<file path="config.mk">
export PLATFORM = asap7
export DESIGN_NAME = vect_fwd_ctrl_flat
export DESIGN_NICKNAME = d
export VERILOG_FILES = /design/src/rtl/vect_fwd_ctrl_if.sv /design/src/rtl/vect_fwd_ctrl.sv /design/src/flat_wrapper.sv
export SDC_FILE = /design/constraint.sdc
export NUM_CORES = 1
export LEC_CHECK = 0
export ABC_AREA = 0
export BUFFER_PORTS_ARGS = -buffer_cell BUFx2_ASAP7_75t_R
export CAP_MARGIN = 20
export CORE_UTILIZATION = 53
export CORNER = TC
export CTS_CLUSTER_DIAMETER = 25
export DETAILED_ROUTE_END_ITERATION = 8
export GPL_TIMING_DRIVEN = 0
export PLACE_DENSITY = 0.86
export SYNTH_ARGS = -nofsm -noshare
export SYNTH_HDL_FRONTEND = slang
export SYNTH_SLANG_ARGS = --single-unit
</file>
<file path="constraint.sdc">
# times in ps, capacitances in fF
create_clock -name clk -period 450 [get_ports clk]
set_clock_uncertainty 20 [all_clocks]
set_input_delay 90 -clock clk [delete_from_list [all_inputs] [get_ports clk]]
set_output_delay 90 -clock clk [all_outputs]
set_load 1 [all_outputs]
</file>
<file path="src/rtl/vect_fwd_ctrl_if.sv">
// rtl/vect_fwd_ctrl_if.sv - decode-side and execute-side bundle of the vector hazard/forwarding controller
interface vect_fwd_ctrl_if #(
   parameter int RA_W  = 4,
   parameter int CNT_W = 16
);
   logic             id_valid;
   logic [RA_W-1:0]  id_ra1;
   logic [RA_W-1:0]  id_ra2;
   logic [RA_W-1:0]  id_ra3;
   logic             id_use1;
   logic             id_use2;
   logic             id_use3;
   logic [RA_W-1:0]  id_wa;
   logic             id_reg_write;
   logic             id_mem_to_reg;
   logic             id_imm_src;
   logic             id_zero_b;
   logic             mem_busy;
   logic             flush;

   logic             stall_id;
   logic             ex_valid;
   logic             ex_reg_write;
   logic             ex_mem_to_reg;
   logic [RA_W-1:0]  ex_wa;
   logic             Fa;
   logic             Fb;
   logic             immSrc;
   logic             Fc;
   logic             mem_valid;
   logic             mem_reg_write;
   logic [RA_W-1:0]  mem_wa;
   logic [CNT_W-1:0] stall_count;

   modport master (
      output id_valid, id_ra1, id_ra2, id_ra3, id_use1, id_use2, id_use3,
             id_wa, id_reg_write, id_mem_to_reg, id_imm_src, id_zero_b,
             mem_busy, flush,
      input  stall_id, ex_valid, ex_reg_write, ex_mem_to_reg, ex_wa,
             Fa, Fb, immSrc, Fc, mem_valid, mem_reg_write, mem_wa, stall_count
   );

   modport slave (
      input  id_valid, id_ra1, id_ra2, id_ra3, id_use1, id_use2, id_use3,
             id_wa, id_reg_write, id_mem_to_reg, id_imm_src, id_zero_b,
             mem_busy, flush,
      output stall_id, ex_valid, ex_reg_write, ex_mem_to_reg, ex_wa,
             Fa, Fb, immSrc, Fc, mem_valid, mem_reg_write, mem_wa, stall_count
   );
endinterface

</file>
<file path="src/rtl/vect_fwd_ctrl.sv">
// rtl/vect_fwd_ctrl.sv - load-use hazard detection, EX->EX forwarding selects and EX/MEM control pipeline
module vect_fwd_ctrl #(
   parameter int RA_W  = 4,
   parameter int CNT_W = 16
) (
   input  logic             clk,
   input  logic             rst_n,
   vect_fwd_ctrl_if.slave   bus
);

   logic             ex_valid_q, ex_valid_d;
   logic             ex_reg_write_q, ex_reg_write_d;
   logic             ex_mem_to_reg_q, ex_mem_to_reg_d;
   logic [RA_W-1:0]  ex_wa_q, ex_wa_d;
   logic             fa_q, fa_d;
   logic             fb_q, fb_d;
   logic             imm_src_q, imm_src_d;
   logic             fc_q, fc_d;
   logic             mem_valid_q, mem_valid_d;
   logic             mem_reg_write_q, mem_reg_write_d;
   logic [RA_W-1:0]  mem_wa_q, mem_wa_d;
   logic [CNT_W-1:0] stall_count_q, stall_count_d;
   logic             flush_pend_q, flush_pend_d;

   logic adv;
   logic load_in_ex;
   logic alu_in_ex;
   logic match1, match2, match3;
   logic hz;
   logic squash;
   logic hz_stall;
   logic bubble;
   logic fwd1, fwd2, fwd3;

   always_comb begin
      adv        = !bus.mem_busy;
      load_in_ex = ex_valid_q & ex_reg_write_q & ex_mem_to_reg_q;
      alu_in_ex  = ex_valid_q & ex_reg_write_q & !ex_mem_to_reg_q;
      match1     = bus.id_use1 & (bus.id_ra1 == ex_wa_q);
      // An immediate operand B never reads rd2, so it cannot create a load-use hazard.
      match2     = bus.id_use2 & !bus.id_imm_src & (bus.id_ra2 == ex_wa_q);
      match3     = bus.id_use3 & (bus.id_ra3 == ex_wa_q);
      hz         = load_in_ex & bus.id_valid & (match1 | match2 | match3);
      squash     = bus.flush | flush_pend_q;
      hz_stall   = hz & !squash;
      bubble     = !bus.id_valid | hz | squash;
      fwd1       = alu_in_ex & match1;
      fwd2       = alu_in_ex & bus.id_use2 & (bus.id_ra2 == ex_wa_q);
      fwd3       = alu_in_ex & match3;
   end

   always_comb begin
      ex_valid_d      = ex_valid_q;
      ex_reg_write_d  = ex_reg_write_q;
      ex_mem_to_reg_d = ex_mem_to_reg_q;
      ex_wa_d         = ex_wa_q;
      fa_d            = fa_q;
      fb_d            = fb_q;
      imm_src_d       = imm_src_q;
      fc_d            = fc_q;
      mem_valid_d     = mem_valid_q;
      mem_reg_write_d = mem_reg_write_q;
      mem_wa_d        = mem_wa_q;
      stall_count_d   = stall_count_q;
      // A flush seen during a freeze is remembered and consumed by the next advance.
      flush_pend_d    = flush_pend_q | bus.flush;

      if (adv) begin
         mem_valid_d     = ex_valid_q;
         mem_reg_write_d = ex_reg_write_q;
         mem_wa_d        = ex_wa_q;
         flush_pend_d    = 1'b0;

         if (bubble) begin
            ex_valid_d      = 1'b0;
            ex_reg_write_d  = 1'b0;
            ex_mem_to_reg_d = 1'b0;
            ex_wa_d         = '0;
            fa_d            = 1'b0;
            fb_d            = 1'b0;
            imm_src_d       = 1'b0;
            fc_d            = 1'b0;
         end else begin
            ex_valid_d      = 1'b1;
            ex_reg_write_d  = bus.id_reg_write;
            ex_mem_to_reg_d = bus.id_mem_to_reg;
            ex_wa_d         = bus.id_wa;
            fa_d            = fwd1;
            fc_d            = fwd3;
            if (bus.id_imm_src) begin
               fb_d      = bus.id_zero_b;
               imm_src_d = 1'b1;
            end else begin
               fb_d      = fwd2;
               imm_src_d = 1'b0;
            end
         end

         if (hz_stall && (stall_count_q != '1)) begin
            stall_count_d = stall_count_q + CNT_W'(1);
         end
      end
   end

   always_ff @(posedge clk or negedge rst_n) begin
      if (!rst_n) begin
         ex_valid_q      <= 1'b0;
         ex_reg_write_q  <= 1'b0;
         ex_mem_to_reg_q <= 1'b0;
         ex_wa_q         <= '0;
         fa_q            <= 1'b0;
         fb_q            <= 1'b0;
         imm_src_q       <= 1'b0;
         fc_q            <= 1'b0;
         mem_valid_q     <= 1'b0;
         mem_reg_write_q <= 1'b0;
         mem_wa_q        <= '0;
         stall_count_q   <= '0;
         flush_pend_q    <= 1'b0;
      end else begin
         ex_valid_q      <= ex_valid_d;
         ex_reg_write_q  <= ex_reg_write_d;
         ex_mem_to_reg_q <= ex_mem_to_reg_d;
         ex_wa_q         <= ex_wa_d;
         fa_q            <= fa_d;
         fb_q            <= fb_d;
         imm_src_q       <= imm_src_d;
         fc_q            <= fc_d;
         mem_valid_q     <= mem_valid_d;
         mem_reg_write_q <= mem_reg_write_d;
         mem_wa_q        <= mem_wa_d;
         stall_count_q   <= stall_count_d;
         flush_pend_q    <= flush_pend_d;
      end
   end

   assign bus.stall_id      = bus.mem_busy | hz_stall;
   assign bus.ex_valid      = ex_valid_q;
   assign bus.ex_reg_write  = ex_reg_write_q;
   assign bus.ex_mem_to_reg = ex_mem_to_reg_q;
   assign bus.ex_wa         = ex_wa_q;
   assign bus.Fa            = fa_q;
   assign bus.Fb            = fb_q;
   assign bus.immSrc        = imm_src_q;
   assign bus.Fc            = fc_q;
   assign bus.mem_valid     = mem_valid_q;
   assign bus.mem_reg_write = mem_reg_write_q;
   assign bus.mem_wa        = mem_wa_q;
   assign bus.stall_count   = stall_count_q;

endmodule

</file>
<file path="src/flat_wrapper.sv">
// flat-port wrapper written by rule: the top's interface ports become plain ports
module vect_fwd_ctrl_flat 
#(
   parameter int RA_W  = 4,
   parameter int CNT_W = 16
)
  (clk, rst_n, bus_id_valid, bus_id_ra1, bus_id_ra2, bus_id_ra3, bus_id_use1, bus_id_use2, bus_id_use3, bus_id_wa, bus_id_reg_write, bus_id_mem_to_reg, bus_id_imm_src, bus_id_zero_b, bus_mem_busy, bus_flush, bus_stall_id, bus_ex_valid, bus_ex_reg_write, bus_ex_mem_to_reg, bus_ex_wa, bus_Fa, bus_Fb, bus_immSrc, bus_Fc, bus_mem_valid, bus_mem_reg_write, bus_mem_wa, bus_stall_count);
  vect_fwd_ctrl_if #(.RA_W(RA_W), .CNT_W(CNT_W)) bus_i ();
  input  logic clk;
  input  logic rst_n;
  input wire logic [$bits(bus_i.id_valid)-1:0] bus_id_valid;
  input wire logic [$bits(bus_i.id_ra1)-1:0] bus_id_ra1;
  input wire logic [$bits(bus_i.id_ra2)-1:0] bus_id_ra2;
  input wire logic [$bits(bus_i.id_ra3)-1:0] bus_id_ra3;
  input wire logic [$bits(bus_i.id_use1)-1:0] bus_id_use1;
  input wire logic [$bits(bus_i.id_use2)-1:0] bus_id_use2;
  input wire logic [$bits(bus_i.id_use3)-1:0] bus_id_use3;
  input wire logic [$bits(bus_i.id_wa)-1:0] bus_id_wa;
  input wire logic [$bits(bus_i.id_reg_write)-1:0] bus_id_reg_write;
  input wire logic [$bits(bus_i.id_mem_to_reg)-1:0] bus_id_mem_to_reg;
  input wire logic [$bits(bus_i.id_imm_src)-1:0] bus_id_imm_src;
  input wire logic [$bits(bus_i.id_zero_b)-1:0] bus_id_zero_b;
  input wire logic [$bits(bus_i.mem_busy)-1:0] bus_mem_busy;
  input wire logic [$bits(bus_i.flush)-1:0] bus_flush;
  output wire logic [$bits(bus_i.stall_id)-1:0] bus_stall_id;
  output wire logic [$bits(bus_i.ex_valid)-1:0] bus_ex_valid;
  output wire logic [$bits(bus_i.ex_reg_write)-1:0] bus_ex_reg_write;
  output wire logic [$bits(bus_i.ex_mem_to_reg)-1:0] bus_ex_mem_to_reg;
  output wire logic [$bits(bus_i.ex_wa)-1:0] bus_ex_wa;
  output wire logic [$bits(bus_i.Fa)-1:0] bus_Fa;
  output wire logic [$bits(bus_i.Fb)-1:0] bus_Fb;
  output wire logic [$bits(bus_i.immSrc)-1:0] bus_immSrc;
  output wire logic [$bits(bus_i.Fc)-1:0] bus_Fc;
  output wire logic [$bits(bus_i.mem_valid)-1:0] bus_mem_valid;
  output wire logic [$bits(bus_i.mem_reg_write)-1:0] bus_mem_reg_write;
  output wire logic [$bits(bus_i.mem_wa)-1:0] bus_mem_wa;
  output wire logic [$bits(bus_i.stall_count)-1:0] bus_stall_count;
  assign bus_i.id_valid = bus_id_valid;
  assign bus_i.id_ra1 = bus_id_ra1;
  assign bus_i.id_ra2 = bus_id_ra2;
  assign bus_i.id_ra3 = bus_id_ra3;
  assign bus_i.id_use1 = bus_id_use1;
  assign bus_i.id_use2 = bus_id_use2;
  assign bus_i.id_use3 = bus_id_use3;
  assign bus_i.id_wa = bus_id_wa;
  assign bus_i.id_reg_write = bus_id_reg_write;
  assign bus_i.id_mem_to_reg = bus_id_mem_to_reg;
  assign bus_i.id_imm_src = bus_id_imm_src;
  assign bus_i.id_zero_b = bus_id_zero_b;
  assign bus_i.mem_busy = bus_mem_busy;
  assign bus_i.flush = bus_flush;
  assign bus_stall_id = bus_i.stall_id;
  assign bus_ex_valid = bus_i.ex_valid;
  assign bus_ex_reg_write = bus_i.ex_reg_write;
  assign bus_ex_mem_to_reg = bus_i.ex_mem_to_reg;
  assign bus_ex_wa = bus_i.ex_wa;
  assign bus_Fa = bus_i.Fa;
  assign bus_Fb = bus_i.Fb;
  assign bus_immSrc = bus_i.immSrc;
  assign bus_Fc = bus_i.Fc;
  assign bus_mem_valid = bus_i.mem_valid;
  assign bus_mem_reg_write = bus_i.mem_reg_write;
  assign bus_mem_wa = bus_i.mem_wa;
  assign bus_stall_count = bus_i.stall_count;
  vect_fwd_ctrl #(.RA_W(RA_W), .CNT_W(CNT_W)) u_core (.clk(clk), .rst_n(rst_n), .bus(bus_i));
endmodule
</file>
==> results.tsv, run 1 <==
metric	value	unit
grt_util_all_layers	9.06	%
num_io_pins	62	
min-delay-path-class	primary input to flop	
fmax	2280	MHz
dp_hpwl	478	µm
grt_pass1_vias	2193	
clkSinkCount	34	
cp.buffers_inverters	1	
floorplan.initialDensity	54.5	%
grt_setup_unrepaired	false	
run_status	complete, no violations	
num-nets-final	334	
yosysTopAreaCell	DFFASRHQNx1_ASAP7_75t_R	
timing_hold_violations_final	0	
drt_iter0_drc	69	
fin_tns_setup	0	ps
syn_area_per_cell	0.144	µm²
power_per_cell_area	4290	nW/µm²
clkSlewWorstSetupHoldPaths	33	ps
antennaDiodeCount	0	
utilization	70.5	%
drt.antenna.violating_nets	0	
final_routed_wire_length_divided_by_cell_count	1.74	µm
ir_worst_vdd	1.10	mV
dominant_cells_by_area_after_synthesis	DFFASRHQNx1_ASAP7_75t_R (44%), XNOR2x1_ASAP7_75t_R (7.8%), INVx1_ASAP7_75t_R (6.6%), OA211x2_ASAP7_75t_R (5.2%), AO32x1_ASAP7_75t_R (4.8%)	
worst_skew_pair.late_latency	53	ps
floorplan.die.height	9.42	µm
finalWirelength	629	µm
floorplan.die_area	88.7	µm²
overflow	0	
finalSetupViolCount	0	
timing_worst_slew_pin_value	149	ps
critPathRequiredTime	340	ps
slew_headroom	53.5	%
final_layout_size_suffix_gt1_share	38.8	%
crit_chain	XNOR2x2 > OR4x1 > OA21x2 > AO21x2 > OAI21x1 > BUFx2	
placed_area	36.6	µm²
asyncSetResetFlopFracSynth	100	%
synthesis.instances	203	
synth_top_flop_cell	DFFASRHQNx1_ASAP7_75t_R	
slew_viol_final	0	
hold-worst-slack	33.3	ps
max_ffs_per_register	16	
place.port_buffers	61	
synth-seq-cells	34	
netlist-cell-type-count	28	
placer_congestion	0.509	
most_instantiated_library_cell_after_synthesis	INVx1_ASAP7_75t_R	
drcViolationCount	0	
synth.top_cell.area_share	44.2	%
clock_tree_from_tritoncts	done	
yosysWarnings	1	
synth.cell_area	29.2	µm²
final_critical_path_setup_slack	11.5	ps
viasPerCell	6.50	
max-clock-path-buffers	2	
crit_path_top_delay_cell	DFFASRHQNx1_ASAP7_75t_R	
tritoncts.num_buffers	5	
crit_path_max_incr_delay	83	ps
criticalPathCategory	flop to output pin	
die-width	9.42	µm
netlist_top_cells_count	INVx1_ASAP7_75t_R (44), DFFASRHQNx1_ASAP7_75t_R (34), OA211x2_ASAP7_75t_R (13), XNOR2x1_ASAP7_75t_R (13), AO32x1_ASAP7_75t_R (12)	
register_area_share_after_synthesis	44.2	%
cp-start-kind	flop	
area_of_all_placed_cells_without_fillers	37.7	µm²
drv_cap	0	
critical_path_arrival	329	ps
min_period	439	ps
grt_start_max_net_pins	35	
worst_setup_path_end_kind	output pin	
dr_total_vias	2345	
row_count	27	
critical_path.top_delay_family	flip-flops	
static-leakage-power	30.5	nW
place_worst_setup_slack	27.8	ps
worst-path-max-fanout	4	
syn2layout_area_growth	29.3	%
htree_levels	2	
wire_length_of_the_first_global_routing_pass	1010	µm
drt_first_pass_iters	4	
clockRootBuffer	BUFx2_ASAP7_75t_R	
core-area	53.5	µm²
min_period_over_period	97.4	%
[layer usage]
| metal | track usage [%] | vias up | routed length (µm) |
|---|---|---|---|
| M1 | - | 845 | - |
| M2 | 18.9 | 1237 | 199 |
| M3 | 17.0 | 223 | 305 |
| M4 | 4.15 | 40 | 87 |
| M5 | 4.58 | 0 | 37 |
| M6 | 0 | 0 | 0 |
| M7 | 0 | - | 0 |
[cell type report]
type                    instances  area, µm²
fillers                       291       15.8
repair buffers                 63       4.62
tie cells                      34       1.49
multi-input cells             117       13.7
well taps                      54       1.57
inverters                      44       1.94
plain buffers                   7      0.583
flip-flops and latches         34       12.9
clock buffers                   8      0.889
[metrics by stage]
stage / std cells / total power [W]
finish: 361 / 0.000162
global route: 361 / 0.000166
CTS: 360 / 0.000162
detailed placement: 351 / 0.000100
global placement: 351 / 0.0000999
floorplan: 236 / 0.0000891
[kinds of logic (layout without fill, tap and decap cells)]
| group | count (synthesis) | count (layout) | synth area share (%) |
|---|---|---|---|
| compound gates | 41 | 41 | 16.3 |
| xor+xnor | 22 | 22 | 12.7 |
| buf+inv | 51 | 122 | 8.60 |
| flops | 34 | 34 | 44.2 |
| other cells | 1 | 34 | 0.150 |
| simple gates | 54 | 54 | 18.0 |
[layout by cell type, fill, tap and decap left out, types with 4 or more instances in the layout]
cell,count
AND2x2_ASAP7_75t_R,7
AND3x1_ASAP7_75t_R,7
AND4x1_ASAP7_75t_R,5
AO32x1_ASAP7_75t_R,12
BUFx2_ASAP7_75t_R,72
DFFASRHQNx1_ASAP7_75t_R,34
INVx1_ASAP7_75t_R,43
NAND2x1_ASAP7_75t_R,8
NOR2x1_ASAP7_75t_R,9
OA211x2_ASAP7_75t_R,13
OA21x2_ASAP7_75t_R,8
OR4x1_ASAP7_75t_R,6
OR5x1_ASAP7_75t_R,5
TIEHIx1_ASAP7_75t_R,34
XNOR2x1_ASAP7_75t_R,13
XNOR2x2_ASAP7_75t_R,5
XOR2x2_ASAP7_75t_R,4
[worst reg2reg max path, stage by stage (launching register included)]
cell and delay, ps:
DFFASRHQNx1_ASAP7_75t_R 85, OR5x1_ASAP7_75t_R 62, OR5x1_ASAP7_75t_R 59, OR3x1_ASAP7_75t_R 43, BUFx6f_ASAP7_75t_R 26, OA211x2_ASAP7_75t_R 39, XNOR2x1_ASAP7_75t_R 13
[final timing paths]
path / startpoint / end / slack (ps) / cells past startpoint
max in group asynchronous: rst_n / u_core.bus.mem_wa[2]$_DFFE_PN0N_ / 339 / 1
min in group asynchronous: rst_n / u_core.bus.stall_count[13]$_DFFE_PN0P_ / 40 / 1
setup reg to reg: u_core.bus.stall_count[4]$_DFFE_PN0P_ / u_core.bus.stall_count[11]$_DFFE_PN0P_ / 84 / 6
hold / removal: bus_id_reg_write / u_core.bus.ex_reg_write$_DFFE_PN0N_ / 33 / 2
hold reg to reg: u_core.bus.stall_count[12]$_DFFE_PN0P_ / u_core.bus.stall_count[12]$_DFFE_PN0P_ / 41 / 1
setup / recovery: u_core.bus.ex_wa[3]$_DFFE_PN0N_ / bus_stall_id / 11 / 6
[timing repair]
item | 4_1_cts | 5_1_grt
gates resized for setup | 2 | 0
pin swaps | 1 | 1
hold buffers | 0 | 0
gates cloned | 0 | 0
setup buffers | 1 | 1
setup endpoints to repair | 1 | 1
[report_power, final]
group | internal, W | leakage [nW] | switching [W]
clock | 0.0000334 | 1.06 | 0.0000299
sequential | 0.0000684 | 5.99 | 0.00000273
combinational | 0.0000133 | 23.4 | 0.0000140
total | 0.000115 | 30.5 | 0.0000467
Note: power is estimated with default switching activity, not from simulation.
==> inputs of run 2 (changes only) <==
--- a/config.mk
+++ b/config.mk
@@ -8,12 +8,12 @@
 export ABC_AREA = 0
 export BUFFER_PORTS_ARGS = -buffer_cell BUFx2_ASAP7_75t_R
 export CAP_MARGIN = 20
-export CORE_UTILIZATION = 53
+export CORE_UTILIZATION = 30
 export CORNER = TC
 export CTS_CLUSTER_DIAMETER = 25
 export DETAILED_ROUTE_END_ITERATION = 8
 export GPL_TIMING_DRIVEN = 0
-export PLACE_DENSITY = 0.86
+export PLACE_DENSITY = 0.57
 export SYNTH_ARGS = -nofsm -noshare
 export SYNTH_HDL_FRONTEND = slang
 export SYNTH_SLANG_ARGS = --single-unit
==> results.tsv, run 2 (synthesis gave the netlist of run 1 again) <==
metric	value	unit	change
floorplan.initialDensity	30.5	%	-24 points
crit_path_max_incr_delay	84	ps	about the same
num_io_pins	62		unchanged
wire_length_of_the_first_global_routing_pass	1040	µm	+3.4%
slew_headroom	52.7	%	-0.80 points
dp_hpwl	511	µm	+6.9%
worst_setup_path_end_kind	output pin		
final_critical_path_setup_slack	17.2	ps	+5.69 ps
fmax	2310	MHz	+1.3%
critical_path.reg2reg.endpoint	u_core.bus.stall_count[11]$_DFFE_PN0P_		
finalWirelength	658	µm	+4.6%
criticalPathCategory	flop to output pin		
crit_path_top_delay_cell	DFFASRHQNx1_ASAP7_75t_R		
num-nets-final	340		+1.8%
drv_cap	0		unchanged
cp.buffers_inverters	2		+1
timing.rr.start	u_core.bus.stall_count[4]$_DFFE_PN0P_		
finalSetupViolCount	0		unchanged
utilization	40.5	%	-30 points
worst_skew_pair.late_latency	52	ps	about the same
crit_chain	XOR2x2 > AND5x1 > INVx2 > AO21x2 > OAI21x1 > BUFx2		
floorplan.die.height	11.9	µm	+26%
r2r_setup_slack	84	ps	about the same
critical_path_arrival	323	ps	-6 ps
min_period_over_period	96.2	%	-1.3 points
ff2ff_path_depth	6		unchanged
dr_total_vias	2260		-3.6%
drt_first_pass_iters	5		+1
die-width	11.9	µm	+26%
final_layout_size_suffix_gt1_share	39.7	%	+0.98 points
ir_worst_vdd	1.22	mV	+11%
drcViolationCount	0		unchanged
clock_tree_from_tritoncts	done		
htree_levels	2		unchanged
clockRootBuffer	BUFx2_ASAP7_75t_R		
clkSinkCount	34		unchanged
min-delay-path-class	primary input to flop		
cp-start-kind	flop		
grt_start_max_net_pins	35		unchanged
final_routed_wire_length_divided_by_cell_count	1.71	µm	-1.7%
antennaDiodeCount	0		unchanged
grt_pass1_vias	2194		+0.046%
worst-path-stages	6		unchanged
drt_iter0_drc	108		+57%
viasPerCell	5.89		-9.4%
place_worst_setup_slack	23.3	ps	-4.58 ps
drt.antenna.violating_nets	0		unchanged
cp-startpoint	u_core.bus.ex_wa[0]$_DFFE_PN0N_		
placer_congestion	0.563		+11%
place.port_buffers	61		unchanged
timing_hold_violations_final	0		unchanged
critical_path.top_delay_family	flip-flops		
fill_cells	526		+81%
row_count	36		+33%
cp-endpoint	bus_stall_id		
fin_total_pwr	0.000159	W	-1.6%
grt_setup_unrepaired	false		
tritoncts.num_buffers	5		unchanged
cts.hold.buffers_added	0		unchanged
most_frequent_standard_cell_in_the_layout_excluding_fill_and_tap_cells	BUFx2_ASAP7_75t_R		
timing_worst_slew_pin_value	151	ps	+2.56 ps
overflow	0		unchanged
run_status	complete, no violations		
grt_util_all_layers	5.93	%	-3.1 points
worst-path-max-fanout	6		+2
fin_tns_setup	0	ps	unchanged
core-area	95.5	µm²	+78%
floorplan.die_area	141	µm²	+59%
commonest_cells_after_routing_fill_and_taps_aside	BUFx2_ASAP7_75t_R (72), INVx1_ASAP7_75t_R (43), DFFASRHQNx1_ASAP7_75t_R (34), TIEHIx1_ASAP7_75t_R (34)		
static-leakage-power	31.5	nW	+3.1%
power_per_cell_area	4120	nW/µm²	-3.9%
syn2layout_area_growth	32.5	%	
max-clock-path-buffers	2		unchanged
critPathRequiredTime	340	ps	about the same
min_period	433	ps	-5.69 ps
clkSlewWorstSetupHoldPaths	33	ps	about the same
slew_viol_final	0		unchanged
max_ffs_per_register	16		unchanged
-- run 2: cell count changes in the layout (fill, tap and decap cells not counted), sizes merged --
| cell | before | now |
|---|---|---|
| BUF | 78 | 83 |
-- run 2: worst min-delay path by stage --
stage / start / endpoint / slack [ps] / cells after the start
floorplan: u_core.bus.stall_count[13]$_DFFE_PN0P_ / u_core.bus.stall_count[13]$_DFFE_PN0P_ / 39 / 1
global placement: u_core.bus.stall_count[12]$_DFFE_PN0P_ / u_core.bus.stall_count[12]$_DFFE_PN0P_ / 43 / 1
detailed placement: u_core.bus.stall_count[13]$_DFFE_PN0P_ / u_core.bus.stall_count[13]$_DFFE_PN0P_ / 43 / 1
CTS: bus_id_wa[2] / u_core.bus.ex_wa[2]$_DFFE_PN0N_ / 34 / 2
global route: bus_id_wa[2] / u_core.bus.ex_wa[2]$_DFFE_PN0N_ / 31 / 2
finish: bus_id_wa[2] / u_core.bus.ex_wa[2]$_DFFE_PN0N_ / 34 / 2
-- run 2: cell type report --
class | count | area [µm²] | share of cell area [%]
multi-input combinational | 117 | 13.7 | 35.6
sequential | 34 | 12.9 | 33.3
timing repair buffer | 69 | 5.15 | 13.3
tap | 72 | 2.10 | 5.43
inverter | 44 | 1.94 | 5.02
tie | 34 | 1.49 | 3.85
clock buffer | 7 | 0.773 | 2.00
buffer | 7 | 0.583 | 1.51
-- run 2: worst reg2reg max path: stages (launching register included) --
cell,delay [ps]
DFFASRHQNx1_ASAP7_75t_R,85
OR5x1_ASAP7_75t_R,61
OR5x1_ASAP7_75t_R,61
OR3x1_ASAP7_75t_R,44
BUFx6f_ASAP7_75t_R,26
OA211x2_ASAP7_75t_R,39
XNOR2x1_ASAP7_75t_R,13
-- run 2: what timing repair did --
action / 4_1_cts / 5_1_grt
pin swaps: 1 / 4
setup endpoints to repair: 1 / 1
setup buffers: 4 / 4
gates resized for setup: 2 / 0
-- run 2: metal layers --
layer	up-vias	wire length, µm	part of all wire, %	GRT usage [%]
M7	-	0	0	0
M6	0	0	0	0
M5	0	19	2.9	1.45
M4	26	95	14	3.66
M3	175	310	47	11.6
M2	1200	233	35	12.5
M1	859	-	-	-
-- run 2: through the flow --
step	hold WS (ps)	cells	instance area [µm²]
2_1_floorplan	39.3	236	30.6
3_3_place_gp	42.8	369	37.2
3_5_place_dp	43.4	369	37.2
4_1_cts	33.6	380	38.3
5_1_grt	30.6	384	38.7
6_report	34.4	384	38.7
-- run 2: power breakdown --
group | internal (W) | switching, W | leakage [nW]
combinational | 0.0000142 | 0.0000143 | 24.5
clock | 0.0000299 | 0.0000299 | 0.955
sequential | 0.0000684 | 0.00000257 | 5.99
total | 0.000112 | 0.0000468 | 31.5
==> inputs of run 3 (changes only) <==
--- a/config.mk
+++ b/config.mk
@@ -5,7 +5,6 @@
 export SDC_FILE = /design/constraint.sdc
 export NUM_CORES = 1
 export LEC_CHECK = 0
-export ABC_AREA = 0
 export BUFFER_PORTS_ARGS = -buffer_cell BUFx2_ASAP7_75t_R
 export CAP_MARGIN = 20
 export CORE_UTILIZATION = 30
==> constraint.sdc (replaced) <==
# times in ps, capacitances in fF
create_clock -name clk -period 475 [get_ports clk]
set_clock_uncertainty 20 [all_clocks]
set_input_delay 95 -clock clk [delete_from_list [all_inputs] [get_ports clk]]
set_output_delay 95 -clock clk [all_outputs]
set_load 1 [all_outputs]
==> results.tsv, run 3 (synthesis gave the netlist of run 1 again) <==
metric	value	unit	change
run_status	complete, no violations		
grt_util_all_layers	5.87	%	-0.056 points
dp_hpwl	511	µm	unchanged
max-clock-path-buffers	2		unchanged
final_layout_size_suffix_gt1_share	38.8	%	-0.98 points
overflow	0		unchanged
worst_setup_path_end_kind	output pin		
drt.antenna.violating_nets	0		unchanged
drcViolationCount	0		unchanged
clkSlewWorstSetupHoldPaths	33	ps	about the same
cp.buffers_inverters	1		-1
clockRootBuffer	BUFx2_ASAP7_75t_R		
tritoncts.num_buffers	5		unchanged
min_period	460	ps	
die-width	11.9	µm	unchanged
cp-startpoint	u_core.bus.ex_wa[2]$_DFFE_PN0N_		
place.port_buffers	61		unchanged
num_io_pins	62		unchanged
timing_hold_violations_final	0		unchanged
worst-path-max-fanout	10		+4
worst_skew_pair.late_latency	52	ps	about the same
m2_routed_wirelength_after_detailed_routing	230	µm	-1.3%
crit_chain	XNOR2x2 > OR5x1 > OA21x2 > AO21x2 > OAI21x1 > BUFx2		
commonest_cells_after_routing_fill_and_taps_aside	BUFx2_ASAP7_75t_R (72), INVx1_ASAP7_75t_R (43), DFFASRHQNx1_ASAP7_75t_R (34), TIEHIx1_ASAP7_75t_R (34)		
drt_iter0_drc	113		+4.6%
slew_viol_final	0		unchanged
crit_path_top_delay_cell	DFFASRHQNx1_ASAP7_75t_R		
critical_path_arrival	345	ps	+22 ps
hold-worst-slack	40.1	ps	+5.67 ps
m3_wirelength	309	µm	-0.32%
grt_setup_unrepaired	false		
num-nets-final	335		-1.5%
area_of_combinational_cells_with_multiple_inputs	13.7	µm²	unchanged
static-leakage-power	30.5	nW	-3.0%
seqCellArea	12.9	µm²	unchanged
power_per_cell_area	3920	nW/µm²	-4.8%
ir_worst_vdd	1.15	mV	-5.6%
syn2layout_area_growth	31.0	%	
finalWirelength	648	µm	-1.5%
critical_path.top_delay_family	compound AO/OA/AOI/OAI gates		
clkSinkCount	34		unchanged
detailroute.wirelength.m4	89	µm	-6.3%
finalSetupViolCount	0		unchanged
htree_levels	2		unchanged
core-area	95.5	µm²	unchanged
clock_tree_from_tritoncts	done		
critPathRequiredTime	360	ps	+20 ps
min_period_over_period	96.8	%	
drt_first_pass_iters	4		-1
crit_path_max_incr_delay	83	ps	about the same
cts.hold.buffers_added	0		unchanged
fin_tns_setup	0	ps	unchanged
final_routed_wire_length_divided_by_cell_count	1.71	µm	-0.22%
criticalPathCategory	flop to output pin		
min-delay-path-class	primary input to flop		
holdCritStartpoint	bus_id_wa[2]		
placer_congestion	0.563		unchanged
antennaDiodeCount	0		unchanged
fmax	2170	MHz	
dr_total_vias	2254		-0.27%
cp-start-kind	flop		
row_count	36		unchanged
viasPerCell	5.95		+1.1%
grt_pass1_vias	2202		+0.36%
floorplan.initialDensity	30.5	%	unchanged
most_frequent_standard_cell_in_the_layout_excluding_fill_and_tap_cells	BUFx2_ASAP7_75t_R		
floorplan.die.height	11.9	µm	unchanged
timing.rr.start	u_core.bus.stall_count[4]$_DFFE_PN0P_		
max_ffs_per_register	16		unchanged
wire_length_of_the_first_global_routing_pass	1040	µm	-0.48%
grt_start_max_net_pins	35		unchanged
slew_headroom	53.1	%	+0.33 points
floorplan.die_area	141	µm²	unchanged
drv_cap	0		unchanged
fill_cells	528		+0.38%
timing_worst_slew_pin_value	150	ps	-1.06 ps
==> run 3: per-stage QoR <==
stage | cells | worst slack [ps] | area (µm²) | total power (W) | util, %
final | 379 | 15.2 | 38.2 | 0.000150 | 40.0
after global placement | 369 | 37.6 | 37.2 | 0.0000952 | 38.9
after floorplan | 236 | 95.9 | 30.6 | 0.0000844 | -
after CTS | 378 | 0.908 | 38.1 | 0.000151 | 39.9
after detailed placement | 369 | 38.3 | 37.2 | 0.0000953 | 38.9
after global routing | 379 | 1.76 | 38.2 | 0.000155 | 40.0
==> run 3: metal layers <==
metal	global-route usage [%]	share of wire (%)
M2	12.4	35
M3	11.6	48
M4	3.58	14
M5	1.27	2.8
M6	0	0
M7	0	0
==> run 3: final cells by class <==
type	count	area share, %
multi-input combinational	117	36.0
sequential	34	33.7
timing repair buffer	64	12.3
tap	72	5.49
inverter	44	5.07
tie	34	3.89
clock buffer	7	2.02
buffer	7	1.53
==> run 3: worst reg2reg max path: stages, from the launching register on <==
cell	delay, ps
DFFASRHQNx1_ASAP7_75t_R	85
OR5x1_ASAP7_75t_R	61
OR5x1_ASAP7_75t_R	61
OR3x1_ASAP7_75t_R	44
BUFx6f_ASAP7_75t_R	26
OA211x2_ASAP7_75t_R	39
XNOR2x1_ASAP7_75t_R	13
==> run 3: where the power goes <==
part | total (W) | internal, W | switching (W)
registers | 0.0000672 | 0.0000648 | 0.00000242
logic | 0.0000263 | 0.0000129 | 0.0000134
clock network | 0.0000563 | 0.0000283 | 0.0000280
total | 0.000150 | 0.000106 | 0.0000438
==> run 3: final timing paths <==
| kind | endpoint | slack (ps) | depth (start not counted) |
|---|---|---|---|
| min in group asynchronous | u_core.bus.stall_count[7]$_DFFE_PN0P_ | 46 | 1 |
| max | bus_stall_id | 15 | 6 |
| max in group asynchronous | u_core.bus.ex_wa[3]$_DFFE_PN0N_ | 358 | 1 |
| min | u_core.bus.ex_wa[2]$_DFFE_PN0N_ | 40 | 2 |
| min reg2reg | u_core.bus.stall_count[12]$_DFFE_PN0P_ | 41 | 1 |
| max reg2reg | u_core.bus.stall_count[11]$_DFFE_PN0P_ | 110 | 6 |
==> run 3: what timing repair did <==
action,4_1_cts,5_1_grt
setup buffers,2,1
endpoints found under the setup margin,1,1
gates resized for setup,0,2
pin swaps,0,0
